## config.mk

```make
export PLATFORM = asap7
export DESIGN_NAME = truth_table_scanner
export DESIGN_NICKNAME = d
export VERILOG_FILES = /design/src/rtl/tt_scan_pkg.sv /design/src/rtl/tt_settle_timer.sv /design/src/rtl/truth_table_scanner.sv
export SDC_FILE = /design/constraint.sdc
export NUM_CORES = 1
export LEC_CHECK = 0
export BUFFER_PORTS_ARGS = -buffer_cell BUFx2_ASAP7_75t_R
export CORE_UTILIZATION = 57
export CORNER = WC
export CTS_CLUSTER_DIAMETER = 10
export DETAILED_ROUTE_END_ITERATION = 12
export GPL_ROUTABILITY_DRIVEN = 0
export PLACE_DENSITY = 0.8
export SLEW_MARGIN = 25
export SYNTH_ARGS = -nofsm -noshare
export SYNTH_HDL_FRONTEND = slang
export SYNTH_SLANG_ARGS = --single-unit
```

## constraint.sdc

```tcl
# times in ps, capacitances in fF
create_clock -name clk -period 490 [get_ports clk]
set_clock_uncertainty 15 [all_clocks]
set_input_delay 0 -clock clk [delete_from_list [all_inputs] [get_ports clk]]
set_output_delay 0 -clock clk [all_outputs]
set_load 2 [all_outputs]
```

## src/rtl/tt_scan_pkg.sv

```systemverilog
// Shared types and constants for the truth-table scanner.
package tt_scan_pkg;

  typedef enum logic [1:0] {
    TT_IDLE   = 2'd0,
    TT_SETTLE = 2'd1,
    TT_SAMPLE = 2'd2,
    TT_DONE   = 2'd3
  } tt_state_t;

  localparam int unsigned TT_SETTLE_W = 4;

endpackage

```

## src/rtl/tt_settle_timer.sv

```systemverilog
// Loadable down-counter that flags the last settle cycle of a vector.
module tt_settle_timer
  import tt_scan_pkg::*;
#(
  parameter int unsigned WIDTH = TT_SETTLE_W
) (
  input  logic             clk,
  input  logic             rst,
  input  logic             load,
  input  logic [WIDTH-1:0] value,
  input  logic             en,
  output logic             expired
);

  logic [WIDTH-1:0] count_q;

  // NOTE: sequential state uses non-blocking (<=) so every register samples
  // pre-edge values; blocking here would create order-dependent races.
  always_ff @(posedge clk or posedge rst) begin
    if (rst) begin
      count_q <= '0;
    end else if (load) begin
      count_q <= value;
    end else if (en && count_q != '0) begin
      count_q <= count_q - WIDTH'(1);
    end
  end

  // Expired on the final count so the FSM leaves SETTLE after exactly `value` cycles.
  assign expired = (count_q <= WIDTH'(1));

endmodule

```

## src/rtl/truth_table_scanner.sv

```systemverilog
// Walks all input vectors of a gate under test, captures its truth table and
// compares it with an expected table. Define TT_MISMATCH_COUNT_EN to add err_cnt.
module truth_table_scanner
  import tt_scan_pkg::*;
#(
  parameter int unsigned N_INPUTS = 2,
  parameter int unsigned SETTLE   = 1,
  localparam int unsigned W       = 2 ** N_INPUTS
) (
  input  logic                clk,
  input  logic                rst,
  input  logic                start,
  input  logic [W-1:0]        expected,
  input  logic                f_in,
  output logic [N_INPUTS-1:0] vec,
  output logic [W-1:0]        table_out,
  output logic                busy,
  output logic                done,
  output logic                pass
`ifdef TT_MISMATCH_COUNT_EN
  ,
  output logic [N_INPUTS:0]   err_cnt
`endif
);

  localparam logic [TT_SETTLE_W-1:0] SETTLE_LD  = TT_SETTLE_W'(SETTLE);
  localparam tt_state_t              AFTER_LOAD = (SETTLE == 0) ? TT_SAMPLE : TT_SETTLE;

  tt_state_t   state_q, state_d;
  logic [W-1:0] expected_q;
  logic [W-1:0] tbl_next;
  logic         accept;
  logic         last_vec;
  logic         timer_load;
  logic         timer_expired;

  assign accept   = (state_q == TT_IDLE) && start;
  assign last_vec = (vec == {N_INPUTS{1'b1}});
  assign busy     = (state_q == TT_SETTLE) || (state_q == TT_SAMPLE);
  assign done     = (state_q == TT_DONE);

  tt_settle_timer #(.WIDTH(TT_SETTLE_W)) u_timer (
    .clk     (clk),
    .rst     (rst),
    .load    (timer_load),
    .value   (SETTLE_LD),
    .en      (state_q == TT_SETTLE),
    .expired (timer_expired)
  );

  always_ff @(posedge clk or posedge rst) begin
    if (rst) state_q <= TT_IDLE;
    else     state_q <= state_d;
  end

  // NOTE: every output of a combinational block gets a default first, so no
  // path leaves it unassigned and no latch is inferred.
  always_comb begin
    state_d    = state_q;
    timer_load = 1'b0;
    case (state_q)
      TT_IDLE: begin
        if (start) begin
          timer_load = 1'b1;
          state_d    = AFTER_LOAD;
        end
      end
      TT_SETTLE: begin
        if (timer_expired) state_d = TT_SAMPLE;
      end
      TT_SAMPLE: begin
        if (last_vec) begin
          state_d = TT_DONE;
        end else begin
          timer_load = 1'b1;
          state_d    = AFTER_LOAD;
        end
      end
      TT_DONE: state_d = TT_IDLE;
      default: state_d = TT_IDLE;
    endcase
  end

  // Table with the current sample merged in, so pass includes the final bit.
  always_comb begin
    tbl_next      = table_out;
    tbl_next[vec] = f_in;
  end

  always_ff @(posedge clk or posedge rst) begin
    if (rst) begin
      expected_q <= '0;
      table_out  <= '0;
      vec        <= '0;
      pass       <= 1'b0;
    end else if (accept) begin
      expected_q <= expected;
      table_out  <= '0;
      vec        <= '0;
      pass       <= 1'b0;
    end else if (state_q == TT_SAMPLE) begin
      table_out <= tbl_next;
      if (last_vec) pass <= (tbl_next == expected_q);
      else          vec  <= vec + N_INPUTS'(1);
    end
  end

`ifdef TT_MISMATCH_COUNT_EN
  always_ff @(posedge clk or posedge rst) begin
    if (rst) begin
      err_cnt <= '0;
    end else if (accept) begin
      err_cnt <= '0;
    end else if (state_q == TT_SAMPLE && f_in != expected_q[vec]) begin
      err_cnt <= err_cnt + (N_INPUTS + 1)'(1);
    end
  end
`endif

endmodule

```

## asap7_excerpts/config.mk

```make
# From asap7/config.mk (excerpt)
# The design's config.mk overrides what is set with ?=.
export DONT_USE_CELLS          = *x1p*_ASAP7* *xp*_ASAP7*
export DONT_USE_CELLS          += SDF* ICG*
export IO_PLACER_H             ?= M4
export IO_PLACER_V             ?= M5
export PLACE_DENSITY ?= 0.60
export MIN_ROUTING_LAYER       ?= M2
export MIN_CLK_ROUTING_LAYER   ?= M4
export MAX_ROUTING_LAYER       ?= M7
```

## asap7_excerpts/tech.lef

```lef
# From asap7/lef/asap7_tech_1x_201209.lef (excerpt)
LAYER M1
  TYPE ROUTING ;
  DIRECTION VERTICAL ;
  PITCH 0.036 ;
  WIDTH 0.018 ;
END M1
LAYER M2
  TYPE ROUTING ;
  DIRECTION HORIZONTAL ;
  WIDTH 0.018 ;
  PITCH 0.045 0.036 ;
END M2
LAYER M3
  TYPE ROUTING ;
  DIRECTION VERTICAL ;
  PITCH 0.036 ;
  WIDTH 0.018 ;
END M3
LAYER M4
  TYPE ROUTING ;
  DIRECTION HORIZONTAL ;
  PITCH 0.048 ;
  WIDTH 0.024 ;
END M4
LAYER M5
  TYPE ROUTING ;
  DIRECTION VERTICAL ;
  PITCH 0.048 ;
  WIDTH 0.024 ;
END M5
LAYER M6
  TYPE ROUTING ;
  DIRECTION HORIZONTAL ;
  PITCH 0.064 ;
  WIDTH 0.032 ;
END M6
LAYER M7
  TYPE ROUTING ;
  DIRECTION VERTICAL ;
  PITCH 0.064 ;
  WIDTH 0.032 ;
  TYPE ROUTING ;
  DIRECTION VERTICAL ;
END M7
# From asap7/lef/asap7sc7p5t_28_R_1x_220121a.lef (excerpt)
SITE asap7sc7p5t
  CLASS CORE ;
  SIZE 0.054 BY 0.270 ;
END asap7sc7p5t
```

## asap7_excerpts/setRC.tcl

```tcl
# From asap7/setRC.tcl (excerpt)
# kohm/um and fF/um, for estimates until the routed wires are extracted.
set_layer_rc -layer M2 -resistance 4.62311E-02 -capacitance 1.84542E-01
set_layer_rc -layer M3 -resistance 3.63251E-02 -capacitance 1.53955E-01
set_layer_rc -layer M4 -resistance 2.03083E-02 -capacitance 1.89434E-01
set_layer_rc -layer M5 -resistance 1.93005E-02 -capacitance 1.71593E-01
set_layer_rc -layer M6 -resistance 1.18619E-02 -capacitance 1.76146E-01
set_layer_rc -layer M7 -resistance 1.25311E-02 -capacitance 1.47030E-01
set_wire_rc -signal -resistance 3.23151E-02 -capacitance 1.73323E-01
set_wire_rc -clock -resistance 5.13971E-02 -capacitance 1.44549E-01
```

## asap7_excerpts/cells.lib

```liberty
/* Parts of the Liberty data used for synthesis and timing (excerpt, values as in the source). It
   holds, for a selection of cell families, the type with the most total area after synthesis of the
   first run. Some cells of the worst setup path after layout of the first run are included. Delay
   tables are given for some arcs of that path, cut to the rows and columns near its slews and
   loads. Further tables are examples, with their first few index points only. Units and nominal
   conditions, the same in each file, are given once. Everything else is left out. */
/* asap7/lib/NLDM/asap7sc7p5t_AO_RVT_SS_nldm_211120.lib.gz */
library (asap7sc7p5t_AO_RVT_SS_nldm_211120) {
  delay_model : table_lookup;
  capacitive_load_unit (1,ff);
  leakage_power_unit : "1pW";
  time_unit : "1ps";
  voltage_unit : "1V";
  nom_temperature : 100;
  nom_voltage : 0.63;
  operating_conditions (PVT_0P63V_100C) {
    process : 1;
    temperature : 100;
    voltage : 0.63;
  }
  power_lut_template (power_template_7x7_x1) {
    variable_1 : input_transition_time;
    variable_2 : total_output_net_capacitance;
  }
  cell (AO21x1_ASAP7_75t_R) {
    area : 0.08748;
    leakage_power () {
      value : 1595.57;
    }
    pin (Y) {
      direction : output;
      function : "(A1 * A2) + (B)";
      internal_power () {
        related_pin : "B";
        when : "(!A1 * !A2)";
        rise_power (power_template_7x7_x1) {
          index_1 ("5, 10");
          index_2 ("0.72, 1.44");
          values ( \
            "0.0825674, 0.085276", \
            "0.0801757, 0.0829891" \
          );
        }
      }
    }
    pin (A1) {
      direction : input;
      capacitance : 0.514506;
    }
    pin (A2) {
      direction : input;
      capacitance : 0.528252;
    }
    pin (B) {
      direction : input;
      capacitance : 0.529141;
    }
  }
}
/* asap7/lib/NLDM/asap7sc7p5t_OA_RVT_SS_nldm_211120.lib.gz */
library (asap7sc7p5t_OA_RVT_SS_nldm_211120) {
  lu_table_template (delay_template_7x7_x1) {
    variable_1 : input_net_transition;
    variable_2 : total_output_net_capacitance;
  }
  cell (OA211x2_ASAP7_75t_R) {
    area : 0.11664;
    pin (Y) {
      direction : output;
      function : "(A1 * B * C) + (A2 * B * C)";
      timing () {
        related_pin : "A2";
        timing_sense : positive_unate;
        timing_type : combinational;
        cell_fall (delay_template_7x7_x1) {
          index_1 ("10, 20, 40");
          index_2 ("1.44, 2.88, 5.76");
          values ( \
            "50.0065, 56.1222, 65.7965", \
            "52.4528, 58.554, 68.2722", \
            "58.2497, 64.3504, 74.0541" \
          );
        }
      }
    }
    pin (A1) {
      direction : input;
      capacitance : 0.452518;
    }
    pin (A2) {
      direction : input;
      capacitance : 0.481403;
    }
    pin (B) {
      direction : input;
      capacitance : 0.364942;
    }
    pin (C) {
      direction : input;
      capacitance : 0.375156;
    }
  }
  cell (OA21x2_ASAP7_75t_R) {
    area : 0.10206;
    leakage_power () {
      value : 2495.68;
    }
    pin (Y) {
      direction : output;
      function : "(A1 * B) + (A2 * B)";
    }
    pin (A1) {
      direction : input;
      capacitance : 0.513005;
    }
    pin (A2) {
      direction : input;
      capacitance : 0.542924;
    }
    pin (B) {
      direction : input;
      capacitance : 0.531608;
    }
  }
}
/* asap7/lib/NLDM/asap7sc7p5t_SEQ_RVT_SS_nldm_220123.lib */
library (asap7sc7p5t_SEQ_RVT_SS_nldm_220123) {
  lu_table_template (delay_template_7x7) {
    variable_1 : input_net_transition;
    variable_2 : total_output_net_capacitance;
  }
  power_lut_template (passive_power_template_7x1) {
    variable_1 : input_transition_time;
  }
  cell (DFFASRHQNx1_ASAP7_75t_R) {
    area : 0.37908;
    leakage_power () {
      value : 4004.39;
    }
    pin (QN) {
      direction : output;
      function : "IQN";
      timing () {
        related_pin : "CLK";
        timing_sense : non_unate;
        timing_type : rising_edge;
        cell_rise (delay_template_7x7) {
          index_1 ("40, 80");
          index_2 ("5.76, 11.52, 23.04");
          values ( \
            "131.846, 170.7, 245.036", \
            "142.748, 181.592, 255.913" \
          );
        }
      }
    }
    pin (CLK) {
      direction : input;
      capacitance : 0.433982;
      internal_power () {
        when : "(!D * !RESETN * !SETN * !QN)";
        rise_power (passive_power_template_7x1) {
          index_1 ("5, 10");
          values ( \
            "0.212268, 0.210696" \
          );
        }
      }
    }
    pin (D) {
      direction : input;
      capacitance : 0.527811;
    }
    pin (RESETN) {
      direction : input;
      capacitance : 0.704025;
    }
    pin (SETN) {
      direction : input;
      capacitance : 1.02641;
    }
    ff (IQN,IQNN) {
      clear : "!SETN";
      clocked_on : "CLK";
      next_state : "!D";
      preset : "!RESETN";
    }
  }
}
/* asap7/lib/NLDM/asap7sc7p5t_SIMPLE_RVT_SS_nldm_211120.lib.gz */
library (asap7sc7p5t_SIMPLE_RVT_SS_nldm_211120) {
  lu_table_template (delay_template_7x7_x1) {
    variable_1 : input_net_transition;
    variable_2 : total_output_net_capacitance;
  }
  cell (AND5x1_ASAP7_75t_R) {
    area : 0.11664;
    pin (Y) {
      direction : output;
      function : "(A * B * C * D * E)";
      timing () {
        related_pin : "D";
        timing_sense : positive_unate;
        timing_type : combinational;
        cell_fall (delay_template_7x7_x1) {
          index_1 ("5, 10, 20");
          index_2 ("5.76, 11.52, 23.04");
          values ( \
            "57.6325, 85.8001, 141.705", \
            "59.3078, 87.4689, 143.378", \
            "62.8315, 91.0176, 146.921" \
          );
        }
      }
    }
    pin (A) {
      direction : input;
      capacitance : 0.481024;
    }
    pin (B) {
      direction : input;
      capacitance : 0.433086;
    }
    pin (C) {
      direction : input;
      capacitance : 0.431762;
    }
    pin (D) {
      direction : input;
      capacitance : 0.431474;
    }
    pin (E) {
      direction : input;
      capacitance : 0.469494;
    }
  }
  cell (NOR2x2_ASAP7_75t_R) {
    area : 0.1458;
    pin (Y) {
      direction : output;
      function : "(!A * !B)";
      timing () {
        related_pin : "A";
        timing_sense : negative_unate;
        timing_type : combinational;
        cell_fall (delay_template_7x7_x1) {
          index_1 ("80, 160");
          index_2 ("2.88, 5.76");
          values ( \
            "38.6908, 49.063", \
            "53.5705, 68.2918" \
          );
        }
      }
    }
    pin (A) {
      direction : input;
      capacitance : 1.81013;
    }
    pin (B) {
      direction : input;
      capacitance : 1.92722;
    }
  }
  cell (OR3x1_ASAP7_75t_R) {
    area : 0.08748;
    leakage_power () {
      value : 1201.74;
    }
    pin (Y) {
      direction : output;
      function : "(A) + (B) + (C)";
      timing () {
        related_pin : "C";
        timing_sense : positive_unate;
        timing_type : combinational;
        cell_fall (delay_template_7x7_x1) {
          index_1 ("20, 40, 80, 160");
          index_2 ("0.72, 1.44");
          values ( \
            "46.2898, 51.8108", \
            "49.9615, 55.4759", \
            "55.8616, 61.5917", \
            "63.9555, 70.0792" \
          );
        }
      }
    }
    pin (A) {
      direction : input;
      capacitance : 0.549179;
    }
    pin (B) {
      direction : input;
      capacitance : 0.510903;
    }
    pin (C) {
      direction : input;
      capacitance : 0.511424;
    }
  }
}
```

Yosys cells after proc, flatten, opt, wreduce, memory -nomap -nowiden
Cells that the tools add are included.
Storage, ports and cells
  flip-flop bits (word level): 17
  latch bits: 0
  memory bits (writable): 0
  ROM bits: 0
  bits of input ports: 8
  output and inout bits: 9
  logic and storage cells: 51
  memories kept: 0
Operators by class
  add/sub/neg operators: 2
  multiply operators: 0
  divide/modulo/power cells: 0
  $lt $le $gt $ge: 3
  equal/unequal tests: 8
  shift operators: 0
  multiplexer cells: 20
  bitwise logic cells: 0
  reductions and logical operators: 12
Operator list (count)
  $mux W4: 4
  $mux W2: 6
  $pmux W2 S4: 1
  $eq A2 B2 Y1 const B: 3
  $mux W1: 6
  $ne A2 B2 Y1 const B: 3
  $reduce_and A2 Y1: 3
  $reduce_bool A2 Y1: 3
  $bwmux W4: 1
  $eq A4 B4 Y1: 1
  $le A4 B1 Y1 const B: 1
  $reduce_bool A4 Y1: 1
  $sub A4 B1 Y4 const B: 1
  $logic_and A1 B1 Y1: 3
  $lt A2 B3 Y1 const B: 1
  $add A2 B1 Y2 const B: 1
  $demux W1 S2: 1
  $eq A2 B1 Y1 const B: 1
  $ge A2 B1 Y1 const B: 1
  $logic_not A2 Y1: 1
  $pmux W1 S2: 1
  $logic_or A1 B1 Y1: 1

Logic depth before layout (Yosys ltp)
Gate-level depths: netlist of the first run.
  depth in word-level cells: 9
  depth in mapped cells: 8
  mapped depth without buffers: 5

Modules after synthesis
Synthesis of the first run repeated with hierarchy kept, for this count alone.
Unflattened totals
  cells, all modules: 121
  area total of the unflattened synthesis: 16.446 µm²
Modules (own cells, without submodules)
  truth_table_scanner: instances 1, cells an instance 97, area each 12.918 µm², seq. area each 4.928 µm²
  tt_settle_timer: instances 1, cells an instance 24, area each 3.528 µm², seq. area each 1.516 µm²

Worst setup path after synthesis of the first run
Ideal clock, no wire load.
  path type: register -> register
  start: register vec[0]
  end: register pass
  library setup time: 10.6 ps
  arrival time: 370.8 ps
  required time: 464.4 ps
  slack: 93.6 ps
  cell stages (with the launch flop): 8
  path buffers: 3
  clock period less this slack: 396.4 ps
  path through: DFFASRHQNx1 -> BUFx12f -> BUFx12f -> OR3x1 -> AO31x2 -> OA211x2 -> OA211x2 -> BUFx6f
Between the ends
  longest elaborated chain between the ends: 9
  elaborated cells on any way between the ends: 13
  classes of those cells: order compare: 2; eq/ne: 2; mux: 6; reduce/logical: 3
Ends and longest elaborated chain
  from (decl): RTL line truth_table_scanner.sv:15  | output logic [N_INPUTS-1:0] vec,
  from (signal assigned): RTL line truth_table_scanner.sv:104  | else vec <= vec + N_INPUTS'(1);
  $lt A2 B3 Y1 (not written as such) / $ge A2 B1 Y1 (equally long branches): RTL line truth_table_scanner.sv:87  | tbl_next[vec] = f_in;
  $logic_and A1 B1 Y1 (not written as such): RTL line truth_table_scanner.sv:87
  $mux W1 (not written as such): RTL line truth_table_scanner.sv:87
  $demux W1 S2: RTL line truth_table_scanner.sv:87
  $bwmux W4: RTL line truth_table_scanner.sv:87
  $eq A4 B4 Y1: RTL line truth_table_scanner.sv:103  | if (last_vec) pass <= (tbl_next == expected_q);
  $mux W1: RTL line truth_table_scanner.sv:103
  $mux W1: RTL line truth_table_scanner.sv:101  | end else if (state_q == TT_SAMPLE) begin
  $mux W1: RTL line truth_table_scanner.sv:96  | end else if (accept) begin
  to (signal assigned): RTL line truth_table_scanner.sv:103
  to (decl): RTL line truth_table_scanner.sv:19  | output logic pass
Parallel ways exist; a longest one is shown, timed or not. The select of a mux whose other input is x is not followed.
A chain may end at the register's enable or synchronous reset.

Worst setup path in the final report of the first run
  start: register vec[1]
  end: register pass
Same word-level chain as after synthesis.

The excerpt's cells in the synthesized netlist of the first run
Instances and area
  DFFASRHQNx1: count 17, area of all instances 6.444 µm²
  AO21x1: count 17, area of all instances 1.487 µm²
  OR3x1: count 10, area of all instances 0.875 µm²
  OA21x2: count 8, area of all instances 0.816 µm²
  OA211x2: count 2, area of all instances 0.233 µm²
  NOR2x2: count 1, area of all instances 0.146 µm²
  AND5x1: count 1, area of all instances 0.117 µm²
  other types (20): count 65, area of all instances 5.992 µm²
  all cells: count 121, area of all instances 16.111 µm²

Slew, load and delay along the final worst setup path of the first run
Extracted parasitics: loads include the wires, and delays are computed at the effective capacitance, not at the whole load.
Start of the path
  path type: register -> register
  launch clock arrival: 65.6 ps
Arc by arc
  DFFASRHQNx1: arc CLK -> QN, transitions rise -> rise, wire delay to the input 0.0 ps, slew at the input 45.6 ps, fanout 10, load 9.35 fF, arc delay 156.6 ps, arrival at the output 222.2 ps
  NOR2x2: arc A -> Y, transitions rise -> fall, wire delay to the input 1.9 ps, slew at the input 156.9 ps, fanout 5, load 3.08 fF, arc delay 53.9 ps, arrival at the output 278.0 ps
  OR3x1: arc C -> Y, transitions fall -> fall, wire delay to the input 0.3 ps, slew at the input 54.0 ps, fanout 1, load 0.70 fF, arc delay 51.8 ps, arrival at the output 330.1 ps
  AND5x1: arc D -> Y, transitions fall -> fall, wire delay to the input 0.1 ps, slew at the input 18.8 ps, fanout 1, load 0.52 fF, arc delay 36.7 ps, arrival at the output 367.0 ps
  OA211x2: arc B -> Y, transitions fall -> fall, wire delay to the input 0.0 ps, slew at the input 12.0 ps, fanout 1, load 0.65 fF, arc delay 51.6 ps, arrival at the output 418.6 ps
  OA211x2: arc A2 -> Y, transitions fall -> fall, wire delay to the input 0.1 ps, slew at the input 21.1 ps, fanout 1, load 0.56 fF, arc delay 49.0 ps, arrival at the output 467.7 ps
End of the path
  arrival time: 467.7 ps
  required time: 536.0 ps
  slack: 68.3 ps

==> results.txt, run 1 <==
Final Core Density: 0.742
Slew Limit Fails: 0
Critical R2R Launch: vec[1]$_DFFE_PP0P_
Core box area: 26.9 µm²
Reg2reg setup slack: 68 ps
Final period util: 0.861
Post-synth ARST share: 1.00
Pint: 101 µW
Commonest non-fill, non-tap cell in the layout: BUFx2
Kind of critical path: register to register
Root buf cell: BUFx2
Clock Pin Slew Worst Setup and Hold Paths: 46 ps
Warnings, synthesis: 1
Status: completed
Endpoints failing setup: 0
Post-CTS sizing: 0
First-pass detailed-route iteration total: 3
Sum Neg Setup Slack: 0 ps
Post-synthesis sequential element count: 17
Critical path destination: pass$_DFFE_PP0P_
Distinct cells, synth: 27
DRT iter0 DRCs: 42
Port buffer count: 16
Post-route ant nets: 0
Post-layout min period: 422 ps
Cell Area, Synth: 16.1 µm²
NetSw: 70.1 µW
Initial Util: 0.600
RR Endpoint: pass$_DFFE_PP0P_
Pin count of the biggest net entering global routing: 18
Most frequent cells in the layout: BUFx2, AO21x1, DFFASRHQNx1, TIEHIx1, INVx1
Critical Path Source Type: register
Kind of end point of the critical path: register
Via count: 1,214
Vias/cell: 5.84
Relative slew slack: 0.510
Switching part of the total: 0.408
Worst EP required: 536 ps
# IOs: 17
Total of max-cap violations: 0
CTS tree: built
Chip height: 7.32 µm
PD cells: 8610 nW/µm²
Routed len/inst: 1.42 µm
Number of diodes: 0
DP HPWL: 206 µm
GRT Total Usage: 0.0705
Num Clock Sinks: 17
Die Wd: 7.32 µm
Critical Path Source: vec[1]$_DFFE_PP0P_
Cell depth of the worst flop-to-flop path: 5
Final wirelength: 295 µm
Comb pwr share: 0.581
Synth-to-layout area growth: 23.8%
CTS max path bufs: 2
Gr ovfl total: 0
Worst-margin pin slew: 157 ps
Seq pwr share: 0.324
Sequential fraction of the synthesis area: 0.400
Critical Path Fanout Max: 10
Clock power share: 0.095
Nets: 179
Post-synthesis average cell area: 0.133 µm²
First-pass GRT wire length: 466 µm
Hold/Removal Path Class: input pin to asynchronous set/reset pin
Mapped Cells: 121
Final count of hold timing violations: 0
Die area: 53.5 µm²
Worst EP arrival: 468 ps
Site Rows: 19
Max VDD drop: 3.93 mV
Post-synth top flop: DFFASRHQNx1
Leak: 197 nW
Ratio of cells with drive above 1 in the final layout: 0.394
DRC Markers: 0
H-Tree Depth: 1
Latest clock arrival within the worst-skew pair: 66 ps
RSZ-0062 raised after global routing: no
Vias in the first global route: 1,114
TritonCTS buffer count: 3
F_max: 2370 MHz
==> worst max-delay path: stages, from the launching register on <==
cell and delay (ps):
DFFASRHQNx1 157, NOR2x2 54, OR3x1 52, AND5x1 37
OA211x2 52, OA211x2 49
==> metrics by stage <==
stage | setup slack [ps] | area [µm²] | hold slack (ps) | std cells | power (mW)
after global routing | 60.7 | 19.9 | 4.38 | 208 | 0.177
after CTS | 75.3 | 19.6 | 4.56 | 205 | 0.170
final | 68.3 | 19.9 | 3.82 | 208 | 0.172
after floorplan | 93.6 | 16.8 | -0.151 | 137 | 0.144
after detailed placement | 80.6 | 18.1 | 26.0 | 184 | 0.149
after global placement | 85.8 | 18.1 | 25.5 | 184 | 0.147
==> area by class of cell <==
type	count	area, µm²
multi-input cells	78	7.74
fillers	135	6.93
flip-flops and latches	17	6.44
repair buffers	37	2.81
well taps	38	1.11
inverters	17	0.802
tie cells	17	0.744
clock buffers	4	0.292
==> timing repair <==
action / in CTS / in global routing
endpoints found under the setup margin: 0 / 0
endpoints found under the hold margin: 26 / 5
setup buffers: 0 / 0
hold buffers: 17 / 1
==> cell usage after synthesis, drive strengths merged (2+ instances only) <==
master	count	area (µm²)
NOR2	6	0.583
OR2	5	0.437
AND4	4	0.408
INV	17	0.802
OA21	8	0.816
AO21	17	1.49
AOI21	2	0.233
AND2	3	0.262
NAND2	8	0.700
AND3	5	0.437
OA211	2	0.233
XNOR2	3	0.481
OR3	10	0.875
BUF	8	1.08
DFFASRHQN	17	6.44
==> flip-flops by register name (all words and copies together), names as in the netlist <==
register	cells
expected_q	4
pass	1
state_q	2
table_out	4
u_timer.count_q	4
vec	2
==> layer usage <==
metal  up-vias  GRT usage  share of wire  wire [µm]
M2         651      0.153           0.37        109
M5           0     0.0307          0.037         11
M3          70      0.140           0.50        148
M4          13     0.0227          0.088         26
M7           -          0              0          0
M1         480          -              -          -
M6           0          0              0          0
==> cells by family after synthesis <==
group / after synthesis / share of synthesized area
flops: 17 / 0.400
buf+inv: 25 / 0.117
xor+xnor: 4 / 0.0398
simple gates: 43 / 0.247
compound gates: 31 / 0.194
other cells: 1 / 0.00271
==> power by group through the flow <==
stage | clock, mW | combinational, mW | sequential (mW)
finish | 0.0163 | 0.0997 | 0.0556
global route | 0.0173 | 0.104 | 0.0560
CTS | 0.0164 | 0.0986 | 0.0551
detailed placement | 0 | 0.0927 | 0.0559
global placement | 0 | 0.0919 | 0.0556
floorplan | 0 | 0.0955 | 0.0485
==> worst min-delay path by stage <==
stage | start | end | slack, ps | depth (start not counted)
after floorplan | expected[2] | expected_q[2]$_DFFE_PP0P_ | -0.2 | 1
after global placement | expected[0] | expected_q[0]$_DFFE_PP0P_ | 25 | 2
after detailed placement | expected[2] | expected_q[2]$_DFFE_PP0P_ | 26 | 2
after CTS | f_in | table_out[1]$_DFFE_PP0P_ | 5 | 4
after global routing | rst | table_out[2]$_DFFE_PP0P_ | 4 | 5
final | rst | table_out[2]$_DFFE_PP0P_ | 4 | 5
Power figures use the tool's default switching activity.
==> inputs of run 2 (changes only) <==
--- a/config.mk
+++ b/config.mk
@@ -5,14 +5,13 @@
 export SDC_FILE = /design/constraint.sdc
 export NUM_CORES = 1
 export LEC_CHECK = 0
-export BUFFER_PORTS_ARGS = -buffer_cell BUFx2_ASAP7_75t_R
+export BUFFER_PORTS_ARGS = -buffer_cell BUFx4_ASAP7_75t_R
 export CORE_UTILIZATION = 57
 export CORNER = WC
 export CTS_CLUSTER_DIAMETER = 10
 export DETAILED_ROUTE_END_ITERATION = 12
 export GPL_ROUTABILITY_DRIVEN = 0
 export PLACE_DENSITY = 0.8
-export SLEW_MARGIN = 25
 export SYNTH_ARGS = -nofsm -noshare
 export SYNTH_HDL_FRONTEND = slang
 export SYNTH_SLANG_ARGS = --single-unit
==> run 2 against run 1 <==
  * Register-to-register slack improved by 3 ps
  * Critical path depth fell by 1
  * Final cell count is 4.3% lower
  * Global-route usage rose by 0.41 points
  * Clock-buffer cell count did not move
  * Largest cell class unchanged
  * Critical path type is now register to output pin
  * Power increased by 0.63%
  * Combinational power about the same
  * Hold slack improved by 0.32 ps
  * Wire length fell by 2.0%
  * Setup slack gained 0.10 ps
  * Sequential share of layout area is 0.50 points higher
  * Largest power group unchanged
==> results.txt, run 2 (synthesized netlist as in run 1, its figures left out) <==
CTS max path bufs: 2 (unchanged)
Biggest regs: expected_q x4, table_out x4, u_timer.count_q x4
Number of diodes: 0 (unchanged)
Reg2reg setup slack: 71 ps (+3 ps)
Pin count of the biggest net entering global routing: 18 (unchanged)
# IOs: 17 (unchanged)
F_max: 2370 MHz (about the same)
Hold/Removal Path Class: input pin to asynchronous set/reset pin
Vias/cell: 5.99 (+2.6%)
H-Tree Depth: 1 (unchanged)
WL M3: 148 µm (unchanged)
Crit path cell chain: INVx1 > AND2x2 > OR2x2 > BUFx4
Routed len/inst: 1.45 µm (+2.4%)
DRT iter0 DRCs: 38 (-9.5%)
Vias in the first global route: 1,152 (+3.4%)
CTS tree: built
Max VDD drop: 4.43 mV (+12%)
Leak: 205 nW (+3.8%)
Die area: 53.5 µm² (unchanged)
Kind of end point of the critical path: output pin
Relative slew slack: 0.319 (-0.191)
Die Wd: 7.32 µm (unchanged)
Initial Util: 0.600 (unchanged)
WL M4: 29 µm (+12%)
First-pass detailed-route iteration total: 2 (-1)
Total of max-cap violations: 0 (unchanged)
Site Rows: 19 (unchanged)
Cell depth of the worst flop-to-flop path: 5 (unchanged)
Critical Path Fanout Max: 10 (unchanged)
Chip height: 7.32 µm (unchanged)
Post-route ant nets: 0 (unchanged)
Nets: 170 (-5.0%)
Num Clock Sinks: 17 (unchanged)
Critical Path Source Type: register
Final period util: 0.860 (about the same)
Critical R2R Launch: vec[1]$_DFFE_PP0P_
Pre-CTS WS: 79.8 ps (-0.859 ps)
Via count: 1,192 (-1.8%)
Core box area: 26.9 µm² (unchanged)
Final count of hold timing violations: 0 (unchanged)
Status: completed
Synth-to-layout area growth: 21.9%
CP max stage delay: 141 ps (-16 ps)
Latest clock arrival within the worst-skew pair: 66 ps (about the same)
Slowest CP cell: DFFASRHQNx1
Post-CTS sizing: 0 (unchanged)
Worst setup margin: 68.4 ps (+0.0999 ps)
Worst-margin pin slew: 218 ps (+61.1 ps)
Ratio of cells with drive above 1 in the final layout: 0.360 (-0.0339)
PD cells: 8800 nW/µm² (+2.2%)
Postcts setup bufs: 0 (unchanged)
DRC Markers: 0 (unchanged)
Sum Neg Setup Slack: 0 ps (unchanged)
DP HPWL: 219 µm (+6.1%)
Clock Pin Slew Worst Setup and Hold Paths: 46 ps (about the same)
Kind of critical path: register to output pin
# hold bufs at CTS: 11 (-6)
Final wirelength: 289 µm (-2.0%)
RR Endpoint: pass$_DFFE_PP0P_
Slew Limit Fails: 0 (unchanged)
DRT M2 WL: 101 µm (-7.3%)
GRT Total Usage: 0.0746 (+0.00410)
First-pass GRT wire length: 494 µm (+6.0%)
Root buf cell: BUFx2
TritonCTS buffer count: 3 (unchanged)
Port buffer count: 16 (unchanged)
Gr ovfl total: 0 (unchanged)
Most frequent cells in the layout: AO21x1, DFFASRHQNx1, TIEHIx1
Worst EP arrival: 407 ps (-61 ps)
Worst EP required: 475 ps (-61 ps)
Endpoints failing setup: 0 (unchanged)
Post-layout min period: 422 ps (-0.0999 ps)
RSZ-0062 raised after global routing: no
-- run 2: changes by cell type in the layout (fill, tap and decap cells not counted) --
cell	change
BUFx4f	-1
BUFx6f	-1
BUFx2	-23
BUFx4	+16
-- run 2: metal layers --
metal	GRT usage	vias up	part of all wire
M7	0	-	0
M6	0	0	0
M5	0.0257	0	0.035
M4	0.0244	14	0.10
M3	0.155	93	0.51
M2	0.159	623	0.35
M1	-	462	-
-- run 2: metrics by stage --
stage / power (mW) / utilization / hold slack, ps / instance area (µm²) / cells
finish: 0.173 / 0.731 / 4.13 / 19.6 / 199
global route: 0.179 / 0.731 / 4.38 / 19.6 / 199
CTS: 0.173 / 0.731 / 5.24 / 19.6 / 199
detailed placement: 0.154 / 0.690 / 37.3 / 18.5 / 184
global placement: 0.152 / 0.690 / 37.1 / 18.5 / 184
floorplan: 0.144 / - / -0.151 / 16.8 / 137
-- run 2: worst max path at each step --
| stage | startpoint | endpoint | slack, ps | depth (start not counted) |
|---|---|---|---|---|
| finish | state_q[1]$_DFFE_PP0P_ | busy | 68 | 4 |
| CTS | state_q[1]$_DFFE_PP0P_ | busy | 68 | 4 |
| global placement | vec[0]$_DFFE_PP0P_ | pass$_DFFE_PP0P_ | 86 | 6 |
| floorplan | vec[0]$_DFFE_PP0P_ | pass$_DFFE_PP0P_ | 94 | 7 |
| detailed placement | vec[0]$_DFFE_PP0P_ | pass$_DFFE_PP0P_ | 80 | 6 |
| global route | state_q[1]$_DFFE_PP0P_ | busy | 50 | 4 |
-- run 2: final cells by class --
class,count,area (µm²)
Tap cell,38,1.11
Timing Repair Buffer,28,2.51
Sequential cell,17,6.44
Inverter,17,0.802
Tie cell,17,0.744
Clock buffer,4,0.292
Fill cell,156,7.23
Multi-Input combinational cell,78,7.74
-- run 2: worst max-delay path, delay by kind of cell, from the launching register on --
family	cells	cell delay, ps
AND/OR/NAND/NOR	2	105
flip-flops	1	141
buffers and inverters	2	95
-- run 2: power breakdown --
part / total [mW] / internal, mW / switching [mW]
Sequential: 0.0551 / 0.0414 / 0.0137
Clock: 0.0162 / 0.00646 / 0.00977
Combinational: 0.101 / 0.0550 / 0.0462
==> inputs of run 3 (changes only) <==
--- a/config.mk
+++ b/config.mk
@@ -6,12 +6,14 @@
 export NUM_CORES = 1
 export LEC_CHECK = 0
 export BUFFER_PORTS_ARGS = -buffer_cell BUFx4_ASAP7_75t_R
-export CORE_UTILIZATION = 57
+export CELL_PAD_IN_SITES_DETAIL_PLACEMENT = 1
+export CELL_PAD_IN_SITES_GLOBAL_PLACEMENT = 2
+export CORE_UTILIZATION = 37
 export CORNER = WC
 export CTS_CLUSTER_DIAMETER = 10
 export DETAILED_ROUTE_END_ITERATION = 12
 export GPL_ROUTABILITY_DRIVEN = 0
-export PLACE_DENSITY = 0.8
+export PLACE_DENSITY_LB_ADDON = 0.1
 export SYNTH_ARGS = -nofsm -noshare
 export SYNTH_HDL_FRONTEND = slang
 export SYNTH_SLANG_ARGS = --single-unit
==> run 3 against run 2 <==
  * Wire length rose by 14%
  * Final cell count rose by 4.5%
  * Cell area rose by 1.1%
  * Sequential power rose by 5.1%
  * Largest power group unchanged
==> results.txt, run 3 (synthesized netlist as in run 1, its figures left out) <==
Status: completed
Slew Limit Fails: 0 (unchanged)
Fin cells: 208 (+4.5%)
CP max stage delay: 153 ps (+13 ps)
WL M3: 159 µm (+7.4%)
PD cells: 8710 nW/µm² (-1.0%)
DRT M2 WL: 148 µm (+47%)
Relative slew slack: 0.240 (-0.0787)
Critical Path Source Type: register
M2 Use GR: 0.130 (-0.0291)
Routed len/inst: 1.58 µm (+8.9%)
Layer carrying the most global-route usage: M2
Site Rows: 24 (+5)
TritonCTS buffer count: 3 (unchanged)
Endpoints failing setup: 0 (unchanged)
# IOs: 17 (unchanged)
Postcts setup bufs: 0 (unchanged)
Final wirelength: 329 µm (+14%)
Ratio of cells with drive above 1 in the final layout: 0.356 (-0.00400)
Die Wd: 8.60 µm (+18%)
Core box area: 42.3 µm² (+58%)
Worst EP arrival: 460 ps (+54 ps)
Placed insts: 195 (+6.0%)
Power, Total: 173 µW (about the same)
Leak: 204 nW (-0.31%)
Slowest CP cell: DFFASRHQNx1
Die area: 73.9 µm² (+38%)
Pin count of the biggest net entering global routing: 18 (unchanged)
GRT M4 Usage: 0.0148 (-0.00956)
# fillers: 294 (+88%)
Total of max-cap violations: 0 (unchanged)
CTS tree: built
WL M4: 13 µm (-55%)
DP HPWL: 251 µm (+15%)
Post-layout min period: 431 ps (+9.84 ps)
Biggest regs: expected_q x4, table_out x4, u_timer.count_q x4
Chip height: 8.60 µm (+18%)
Final hold slack: 1.57 ps (-2.56 ps)
GRT Total Usage: 0.0565 (-0.0181)
Num Clock Sinks: 17 (unchanged)
Latest clock arrival within the worst-skew pair: 68 ps (+2 ps)
Clock Pin Slew Worst Setup and Hold Paths: 48 ps (+3 ps)
Root buf cell: BUFx2
Critical Path Fanout Max: 8 (-2)
H-Tree Depth: 1 (unchanged)
Gr ovfl total: 0 (unchanged)
Synth-to-layout area growth: 23.3%
CTS max path bufs: 2 (unchanged)
Most numerous cell on the critical path: OA211x2
Kind of end point of the critical path: register
Port buffer count: 16 (unchanged)
Vias in the first global route: 1,131 (-1.8%)
Worst EP required: 519 ps (+44 ps)
# hold bufs at CTS: 9 (-2)
Vias/cell: 5.58 (-6.9%)
First-pass GRT wire length: 538 µm (+8.9%)
Via count: 1,160 (-2.7%)
Number of diodes: 0 (unchanged)
Hold/Removal Path Class: input pin to register
Final count of hold timing violations: 0 (unchanged)
F_max: 2320 MHz (-2.3%)
Max VDD drop: 1.24 mV (-72%)
RSZ-0062 raised after global routing: no
Nets: 169 (-0.59%)
DRT iter0 DRCs: 5 (-87%)
Post-route ant nets: 0 (unchanged)
GR Util M3: 0.111 (-0.0438)
Final period util: 0.880 (+0.0201)
Sum Neg Setup Slack: 0 ps (unchanged)
DRC Markers: 0 (unchanged)
Initial Util: 0.381 (-0.219)
Worst-margin pin slew: 243 ps (+25.2 ps)
Crit path cell chain: BUFx2 > AO21x1 > AND5x1 > OA211x2 > OA211x2
First-pass detailed-route iteration total: 4 (+2)
Post-CTS sizing: 0 (unchanged)
Most frequent cells in the layout: AO21x1, DFFASRHQNx1, TIEHIx1
Kind of critical path: register to register
-- run 3: cell types whose count changed in the layout (fill, tap and decap cells not counted) --
| cell | before | now |
|---|---|---|
| BUFx2 | 16 | 15 |
-- run 3: final timing paths --
check                                          startpoint                        endpoint  slack (ps)  depth (start not counted)
max in group asynchronous                             rst       expected_q[3]$_DFFE_PP0P_         399                          3
setup / recovery                       vec[0]$_DFFE_PP0P_                pass$_DFFE_PP0P_          59                          5
hold reg to reg            u_timer.count_q[3]$_DFFE_PP0P_  u_timer.count_q[3]$_DFFE_PP0P_          94                          2
hold / removal                                      start       expected_q[3]$_DFFE_PP0P_           2                          3
min in group asynchronous                             rst  u_timer.count_q[1]$_DFFE_PP0P_          11                          3
setup reg to reg                       vec[0]$_DFFE_PP0P_                pass$_DFFE_PP0P_          59                          5
-- run 3: layout make-up --
cell class / count / area (µm²) / area share
Multi-Input combinational cell: 78 / 7.74 / 0.390
Sequential cell: 17 / 6.44 / 0.325
Timing Repair Buffer: 27 / 2.43 / 0.123
Tap cell: 48 / 1.40 / 0.0705
Inverter: 17 / 0.802 / 0.0404
Tie cell: 17 / 0.744 / 0.0374
Clock buffer: 4 / 0.292 / 0.0147
-- run 3: through the flow --
step	setup WS [ps]	area, µm²	utilization
after floorplan	93.6	16.8	-
after global placement	71.8	18.9	0.447
after detailed placement	62.5	18.9	0.447
after CTS	57.3	19.9	0.469
after global routing	47.1	19.9	0.469
final	58.6	19.9	0.469
-- run 3: critical path: cells and delay by family (launching register included) --
kind,cells,cell delay [ps]
compound gates,3,114
flops,1,153
simple gates,1,52
buf+inv,1,73
-- run 3: metal layers --
| metal | vias up | part of all wire |
|---|---|---|
| M3 | 38 | 0.48 |
| M2 | 649 | 0.45 |
| M1 | 460 | - |
| M4 | 13 | 0.040 |
| M6 | 0 | 0 |
| M7 | - | 0 |
| M5 | 0 | 0.027 |
-- run 3: report_power, final --
group          total (mW)  leakage [nW]  internal (mW)  switching, mW
Sequential         0.0579          36.8         0.0414         0.0165
Combinational      0.0977           163         0.0542         0.0434
Clock              0.0172          3.77        0.00647         0.0108
Total               0.173           204          0.102         0.0706
